`config.mk`:
```
export PLATFORM = ihp-sg13g2
export DESIGN_NAME = country_sensor_qualifier
export DESIGN_NICKNAME = d
export VERILOG_FILES = /design/src/rtl/tlc_pkg.sv /design/src/rtl/sensor_debounce.sv /design/src/rtl/country_sensor_qualifier.sv
export SDC_FILE = /design/constraint.sdc
export NUM_CORES = 1
export LEC_CHECK = 0
export ABC_AREA = 1
export BUFFER_PORTS_ARGS = -buffer_cell sg13g2_buf_2
export CAP_MARGIN = 5
export CORE_AREA = 22 22 85 88
export CTS_CLUSTER_DIAMETER = 30
export DETAILED_ROUTE_END_ITERATION = 10
export DIE_AREA = 0 0 107 110
export SYNTH_ARGS = -nofsm -noshare
export SYNTH_HDL_FRONTEND = slang
export SYNTH_SLANG_ARGS = --single-unit
export TNS_END_PERCENT = 50
```
`constraint.sdc`:
```
create_clock -name clk -period 1.1 [get_ports clk]
set_input_delay 0 -clock clk [delete_from_list [all_inputs] [get_ports clk]]
set_output_delay 0 -clock clk [all_outputs]
set_load 0.02 [all_outputs]
```
`src/rtl/tlc_pkg.sv`:
```
// Encodings shared by the traffic light controller and its country-road front end.
package tlc_pkg;

   // Light encoding used on the controller's light outputs.
   typedef enum logic [1:0] {
      RED    = 2'd0,
      YELLOW = 2'd1,
      GREEN  = 2'd2
   } light_t;

   // Detector debounce states.
   typedef enum logic [1:0] {
      ABSENT   = 2'd0,
      RISE_CHK = 2'd1,
      PRESENT  = 2'd2,
      FALL_CHK = 2'd3
   } deb_state_t;

endpackage

```
`src/rtl/sensor_debounce.sv`:
```
// Synchronizes the raw loop detector and debounces it, emitting one arrival
// pulse per accepted rising level.
module sensor_debounce
   import tlc_pkg::*;
#(
   parameter int DEBOUNCE_CYCLES = 4
) (
   input  logic clk,
   input  logic clear_n,
   input  logic raw_det_i,
   output logic arrival_o
);

   localparam int            DW    = $clog2(DEBOUNCE_CYCLES);
   localparam logic [DW-1:0] DLAST = DW'(DEBOUNCE_CYCLES - 1);

   logic          s1_q;
   logic          s2_q;
   deb_state_t    state_q, state_d;
   logic [DW-1:0] dcnt_q, dcnt_d;

   // Two-flop synchronizer for the detector, which is asynchronous to clk.
   always_ff @(posedge clk or negedge clear_n) begin
      if (!clear_n) begin
         s1_q <= 1'b0;
         s2_q <= 1'b0;
      end else begin
         s1_q <= raw_det_i;
         s2_q <= s1_q;
      end
   end

   // Debounce state and stable-sample counter registers.
   always_ff @(posedge clk or negedge clear_n) begin
      if (!clear_n) begin
         state_q <= ABSENT;
         dcnt_q  <= '0;
      end else begin
         state_q <= state_d;
         dcnt_q  <= dcnt_d;
      end
   end

   // A level change is accepted only after DEBOUNCE_CYCLES identical samples.
   always_comb begin
      state_d   = state_q;
      dcnt_d    = dcnt_q;
      arrival_o = 1'b0;
      case (state_q)
         ABSENT: begin
            if (s2_q) begin
               state_d = RISE_CHK;
               dcnt_d  = DW'(1);
            end
         end
         RISE_CHK: begin
            if (!s2_q) begin
               state_d = ABSENT;
            end else if (dcnt_q == DLAST) begin
               state_d   = PRESENT;
               arrival_o = 1'b1;
            end else begin
               dcnt_d = dcnt_q + DW'(1);
            end
         end
         PRESENT: begin
            if (!s2_q) begin
               state_d = FALL_CHK;
               dcnt_d  = DW'(1);
            end
         end
         FALL_CHK: begin
            if (s2_q) begin
               state_d = PRESENT;
            end else if (dcnt_q == DLAST) begin
               state_d = ABSENT;
            end else begin
               dcnt_d = dcnt_q + DW'(1);
            end
         end
         default: state_d = ABSENT;
      endcase
   end

endmodule

```
`src/rtl/country_sensor_qualifier.sv`:
```
// Country-road front end: counts debounced vehicle arrivals, estimates departures
// from green time, and tells the controller whether anyone is waiting.
module country_sensor_qualifier
   import tlc_pkg::*;
#(
   parameter int DEBOUNCE_CYCLES = 4,
   parameter int PASS_CYCLES     = 10,
   parameter int CNT_W           = 4
) (
   input  logic             clk,
   input  logic             clear_n,
   input  logic             raw_det,
   input  logic [1:0]       cntry,
   output logic             X,
   output logic [CNT_W-1:0] queue_cnt,
   output logic             overflow
);

   localparam int               PW    = $clog2(PASS_CYCLES);
   localparam logic [PW-1:0]    PLAST = PW'(PASS_CYCLES - 1);
   localparam logic [CNT_W-1:0] CMAX  = '1;

   logic             arrival;
   logic             departure;
   logic             green;
   logic [PW-1:0]    ptmr_q, ptmr_d;
   logic [CNT_W-1:0] cnt_q, cnt_d;
   logic             ovf_q, ovf_d;

   sensor_debounce #(
      .DEBOUNCE_CYCLES (DEBOUNCE_CYCLES)
   ) u_debounce (
      .clk       (clk),
      .clear_n   (clear_n),
      .raw_det_i (raw_det),
      .arrival_o (arrival)
   );

   // Any light code other than GREEN, including the illegal 3, counts as not green.
   assign green     = (cntry == GREEN);
   assign departure = green && (cnt_q != '0) && (ptmr_q == PLAST);

   // Pass timer: runs only while vehicles wait on green; partial counts are dropped.
   always_comb begin
      ptmr_d = ptmr_q + PW'(1);
      if (!green || (cnt_q == '0) || (ptmr_q == PLAST)) begin
         ptmr_d = '0;
      end
   end

   // Queue update: coincident arrival and departure cancel and never flag overflow.
   always_comb begin
      cnt_d = cnt_q;
      ovf_d = ovf_q;
      if (arrival && !departure) begin
         if (cnt_q == CMAX) begin
            ovf_d = 1'b1;
         end else begin
            cnt_d = cnt_q + CNT_W'(1);
         end
      end else if (departure && !arrival) begin
         cnt_d = cnt_q - CNT_W'(1);
      end
   end

   // Timer, queue and sticky overflow registers.
   always_ff @(posedge clk or negedge clear_n) begin
      if (!clear_n) begin
         ptmr_q <= '0;
         cnt_q  <= '0;
         ovf_q  <= 1'b0;
      end else begin
         ptmr_q <= ptmr_d;
         cnt_q  <= cnt_d;
         ovf_q  <= ovf_d;
      end
   end

   assign X         = (cnt_q != '0);
   assign queue_cnt = cnt_q;
   assign overflow  = ovf_q;

endmodule

```
### Yosys cells after proc, flatten, opt, wreduce, memory -nomap -nowiden

Cells that the tools add are included.

| cells by class | value |
|---|---|
| multiplexer cells | 19 |
| equal/unequal tests | 14 |
| reduce and logical (&&, ||, !) cells | 17 |
| add/sub/neg operators | 4 |

Operators with widths:

| cell | number |
|---|---|
| $mux 2 | 10 |
| $mux 4 | 4 |
| $pmux 2 s4 | 2 |
| $add 4x1->4 const B | 2 |
| $eq 2x2->1 const B | 4 |
| $eq 4x4->1 const B | 2 |
| $reduce_and 4->1 | 2 |
| $ne 2x2->1 const B | 3 |
| $logic_and 1x1->1 | 4 |
| $logic_not 4->1 | 1 |
| $ne 2x1->1 const B | 2 |
| $reduce_and 2->1 | 2 |
| $reduce_bool 4->1 | 1 |
| $sub 4x1->4 const B | 1 |
| $logic_not 1->1 | 3 |
| $mux 1 | 3 |
| $ne 3x1->1 const B | 1 |
| $ne 3x3->1 const B | 1 |
| $add 2x1->2 const B | 1 |
| $eq 2x1->1 const B | 1 |
| $logic_not 2->1 | 1 |
| $logic_or 1x1->1 | 2 |
| $reduce_bool 2->1 | 1 |

| word-level totals | value |
|---|---|
| register bits after elaboration | 15 |
| word-level logic and storage cells | 61 |
| output and inout bits | 6 |

### Logic depth before layout (Yosys ltp)

| logic depth | value |
|---|---|
| depth after elaboration | 8 |
| gate-level depth with buffers | 11 |

### Hierarchy

Synthesis repeated with hierarchy kept, for this count alone.

| second synthesis, totals | value |
|---|---|
| cell total of the unflattened synthesis | 85 |
| area total of the unflattened synthesis | 1355.4 um^2 |

Modules (own cells, without submodules):

| module | area each (um^2) | sequential area each (um^2) | cells an instance | instances |
|---|---|---|---|---|
| country_sensor_qualifier | 912.6 | 440.9 | 62 | 1 |
| sensor_debounce | 442.7 | 293.9 | 23 | 1 |

### Worst setup path before layout

OpenSTA, ideal clock, no wires.

| timing path | value |
|---|---|
| path kind | reg-to-reg |
| from | reg cnt_q[0], in the netlist queue_cnt[0] |
| to | reg cnt_q[3], in the netlist queue_cnt[3] |
| data required time | 0.981 ns |
| cell stages (with the launch flop) | 11 |
| arrival | 1.110 ns |
| period minus slack after synthesis | 1.230 ns |
| slack | -0.130 ns |
| cells stage by stage | dfrbpq_1 nor2_1 nand2_1 nand3_1 nand2_2 nor2_2 nand4_1 nand2_2 inv_2 nand3_1 nand2_1 |

| between the ends | value |
|---|---|
| longest elaborated chain between the ends | 7 |
| elaborated cells between the ends (all ways) | 15 |
| classes of those cells | add/sub: 2; eq/ne: 2; mux: 3; reduce/logical: 8 |

Ends and longest elaborated chain:

| item | RTL line | text |
|---|---|---|
| start, declared | country_sensor_qualifier.sv:27 | `logic [CNT_W-1:0] cnt_q, cnt_d;` |
| start signal, assigned | country_sensor_qualifier.sv:74 | `cnt_q <= cnt_d;` |
| $reduce_bool 4->1 (*) | -- |  |
| net X | country_sensor_qualifier.sv:14 | `output logic X,` |
| $logic_and 1x1->1 (*) (2 in a row) | country_sensor_qualifier.sv:41 | `assign departure = green && (cnt_q != '0) && (ptmr_q == PLAST);` |
| $logic_not 1->1 | country_sensor_qualifier.sv:55 | `if (arrival && !departure) begin` |
| $logic_and 1x1->1 | country_sensor_qualifier.sv:55 |  |
| $ne 2x2->1 (no line) or $reduce_bool 2->1 (tied branches) | -- |  |
| $reduce_and 2->1 (no line) | -- |  |

The timed path passes the listed nets; every way through them passes the cells marked *. The select of a mux whose other input is x is not followed.
A chain may end at the register's enable or synchronous reset.

### Worst setup path after layout

| timing path | value |
|---|---|
| from | reg u_debounce.dcnt_q[1] |
| to | reg ovf_q, in the netlist overflow |

| between the ends | value |
|---|---|
| longest elaborated chain between the ends | 6 |

Ends and longest elaborated chain:

| item | RTL line | text |
|---|---|---|
| start, declared | sensor_debounce.sv:20 | `logic [DW-1:0] dcnt_q, dcnt_d;` |
| start signal, assigned | sensor_debounce.sv:40 | `dcnt_q <= dcnt_d;` |
| $eq 2x2->1 | sensor_debounce.sv:59 | `end else if (dcnt_q == DLAST) begin` |
| $mux 1 | sensor_debounce.sv:59 |  |
| $mux 1 | sensor_debounce.sv:57 | `if (!s2_q) begin` |
| $mux 1 | sensor_debounce.sv:49 | `case (state_q)` |
| $logic_and 1x1->1 | country_sensor_qualifier.sv:55 |  |
| $reduce_and 2->1 (no line) | -- |  |
| end signal, assigned | country_sensor_qualifier.sv:75 | `ovf_q <= ovf_d;` |
| end, declared | country_sensor_qualifier.sv:28 | `logic ovf_q, ovf_d;` |

Every way passes these cells.

==> impl_metrics.toml <==
[synth]
synth_compound_area_share_pct = 4.77
yosys-mux-area-fraction_pct = 0
synth_commonest_cells = "nand2_1 (16), dfrbpq_1 (15), inv_1 (9), nor2_1 (9)"
ys.flop_type = "dfrbpq_1"
synth_top_area_share_pct = 55.3
synth_nets = 88
yosysSeqAreaShare_pct = 55.3
ys.warnings.count = 1
synth_area_leaders = "dfrbpq_1 (55%), nand2_1 (8.7%), xnor2_1 (6.5%), nor2_1 (4.9%), nand3_1 (4.1%)"
syn_inst = 83
synth_comb_area_leader = "simple AND/OR/NAND/NOR gates"
yosysUniqueCellTypes = 19
yosysMostFrequentCell = "nand2_1"
synth_top_cell_by_area = "dfrbpq_1"
ys_ff_latch = 15
synth_area_sq_um = 1330
synth-xor-area-share_pct = 7.64
yosys.area_share.simple_pct = 28.1
syn_area_per_cell_sq_um = 16.0

[timing]
worstMarginPinSlew_ps = 242
hold_violations = 0
layout_min_cycle_time_ps = 1120
slew-limit-headroom_pct = 90.3
finalCritPeriodShare_pct = 102
rsz0062_at_grt = "true"
worst_slack_ps = -23.3
holdWs_ps = 42.8
maxSlewViolCount = 0
fmaxAchievable_mhz = 890
finClkSkew_ps = 12.9
setup_viol = 5
drv_fanout = 0

[clock_tree]
clk_pin_slew_ps = 60
htreeDepth = 2
clk_latency_ps = 200
cts_sinks = 15
cts_buffers = 5
clock_path_buffers = 2
cts_root_buffer = "buf_2"
cts_tree = "built"

[place]
place.gp.congestion = 0.464
hpwl_mm = 1.70
dp_cells = 111
io_buffer_count = 10
postPlaceCellArea_sq_um = 1580

[final_layout]
drive_gt1_share_pct = 32.8
area_growth_pct = 31.0
register_area_sq_um = 746
fin_cells = 125
fin_nets = 129
fillers = 272
multi_input_area_sq_um = 581
antennaDiodeCount = 0
final_area_sq_um = 1740

[route]
first_pass_iters = 4
vias = 625
routed_via_density = 5.00
route.detailed.drc = 0
routed_wl_mm = 2.37
avgRoutedWirePerCell_um = 19.0
ant_nets = 0
drtIter0Drc = 26

[power]
p_int_uw = 1330
p_seq_share_pct = 53.5
p_leak_uw = 0.148
vdd_drop_max_v = 0.0112
clkPwrFrac_pct = 13.1
p_sw_share_pct = 29.7
power.switching_uw = 560
power_frac_comb_pct = 33.4
p_per_area_nw_per_um2 = 1080

[critical_path]
r2r_cells = 9
cp-end-kind = "register"
worstPathMaxFanout = 4
crit_arrival_ps = 1210
worstSetupStartpoint = "u_debounce.dcnt_q[1]$_DFFE_PN0P_"
reg2reg_slack_ps = -20
r2r_start = "u_debounce.dcnt_q[1]$_DFFE_PN0P_"
critPathKind = "reg2reg"
start_kind = "register"
r2r_end = "overflow$_DFFE_PN0P_"
crit_end = "overflow$_DFFE_PN0P_"
required_ps = 1180

[die]
io_pins = 11
tap_cells = 0
die_h_um = 110
fp.coreArea_sq_um = 4040
initial_core_util_pct = 32.9
fp.dieW_um = 107
std_cell_rows = 17
die_area_sq_um = 11800

[status]
failed_checks = "setup timing"
status = "finished with violations"

[flow_run]
cap_violations = 0

[hold_path]
hold_path_class = "in2reg"

[grt]
grt_start_max_net_pins = 9
gr-usage-all-layers_pct = 3.03
grt_pass1_vias = 641
globalRouteOverflowTotal = 0
antenna_found_initial = 0
grt_pass1_wl_mm = 3.70
==> critical path, stage by stage, from the launching register on <==
cell,delay [ps]
dfrbpq_1,200
nand3_1,100
nor3_2,150
nand2_2,100
nor2_2,60
nand4_1,130
buf_1,110
buf_1,70
buf_1,70
nand2b_1,30
==> registers in the layout, summed over array words and instances, names as in the netlist <==
| register | count |
|---|---|
| u_debounce.state_q | 2 |
| ptmr_q | 4 |
| u_debounce.dcnt_q | 2 |
| queue_cnt | 4 |
| overflow | 1 |
| u_debounce.s2_q | 1 |
| u_debounce.s1_q | 1 |
==> through the flow <==
| stage | TNS, ps | worst slack, ps | utilization [%] | power [uW] |
|---|---|---|---|---|
| 5_1_grt | -440 | -98.5 | 43.1 | 2000 |
| 4_1_cts | -23.3 | -13.6 | 42.1 | 1880 |
| 6_report | -76.0 | -23.3 | 43.1 | 1890 |
| 3_3_place_gp | 0 | 16.7 | 39.0 | 1600 |
| 3_5_place_dp | -7.93 | -7.93 | 39.0 | 1610 |
| 2_1_floorplan | 0 | 10.7 | - | 1390 |
==> worst min path at each step <==
stage                   from                         to  slack [ps]  cells after the start
finish              cntry[0]        ptmr_q[3]$_DFF_PN0_          40                      4
global route         clear_n       overflow$_DFFE_PN0P_          50                      1
CTS                 cntry[0]        ptmr_q[3]$_DFF_PN0_          40                      4
floorplan            raw_det  u_debounce.s1_q$_DFF_PN0_          30                      0
detailed placement   raw_det  u_debounce.s1_q$_DFF_PN0_          90                      1
global placement     raw_det  u_debounce.s1_q$_DFF_PN0_          90                      1
==> per-layer routing <==
layer | routed length [um] | global-route usage, % | vias to the layer above | share of wire, %
Metal1 | - | - | 359 | -
Metal2 | 1480 | 8.17 | 256 | 62
Metal3 | 866 | 4.36 | 10 | 37
Metal4 | 30 | 0 | 0 | 1.3
Metal5 | 0 | 0 | - | 0
==> timing repair <==
| action | 4_1_cts | 5_1_grt |
|---|---|---|
| resized for setup | 6 | 6 |
| setup endpoints to repair | 3 | 5 |
| pin swaps | 7 | 6 |
| hold endpoints to repair | 2 | 0 |
| setup buffers | 1 | 3 |
| hold buffers | 2 | 0 |
==> layout make-up <==
cell class / instances / share of cell area, %
clock inverter: 1 / 0.313
multi-input combinational: 58 / 33.3
inverter: 10 / 3.33
sequential: 15 / 42.8
timing repair buffer: 34 / 16.8
clock buffer: 7 / 3.44
==> cells by family (layout without fill, tap and decap cells) <==
logic type | Yosys count | count (layout)
xor gates and xnor gates | 7 | 7
buffers and inverters | 10 | 52
DFF | 15 | 15
AOI/OAI and AO/OA | 7 | 7
and+or+nand+nor | 44 | 44
==> cells in the final DEF (no fill, tap or decap) <==
master,n
nor2b_1,3
inv_2,2
dfrbpq_1,9
nand3b_1,1
nor2_2,4
buf_1,22
a21oi_1,2
or2_2,1
nand3_1,6
dlygate4sd3_1,2
nor3_1,2
xnor2_1,6
nand2_2,9
nand4_1,1
nor2_1,6
a21oi_2,1
buf_4,1
xor2_1,1
nand2_1,9
nand2b_1,1
inv_1,9
nor3_2,1
o21ai_1,4
buf_2,16
dfrbpq_2,6
==> power by group through the flow <==
stage                     Clock [uW]  Sequential, uW  Combinational [uW]
after global routing             274            1020                 708
after floorplan                    0            1080                 312
after CTS                        252            1010                 614
final                            247            1010                 631
after global placement             0            1020                 580
after detailed placement           0            1020                 594
(Power assumes the default switching activity.)
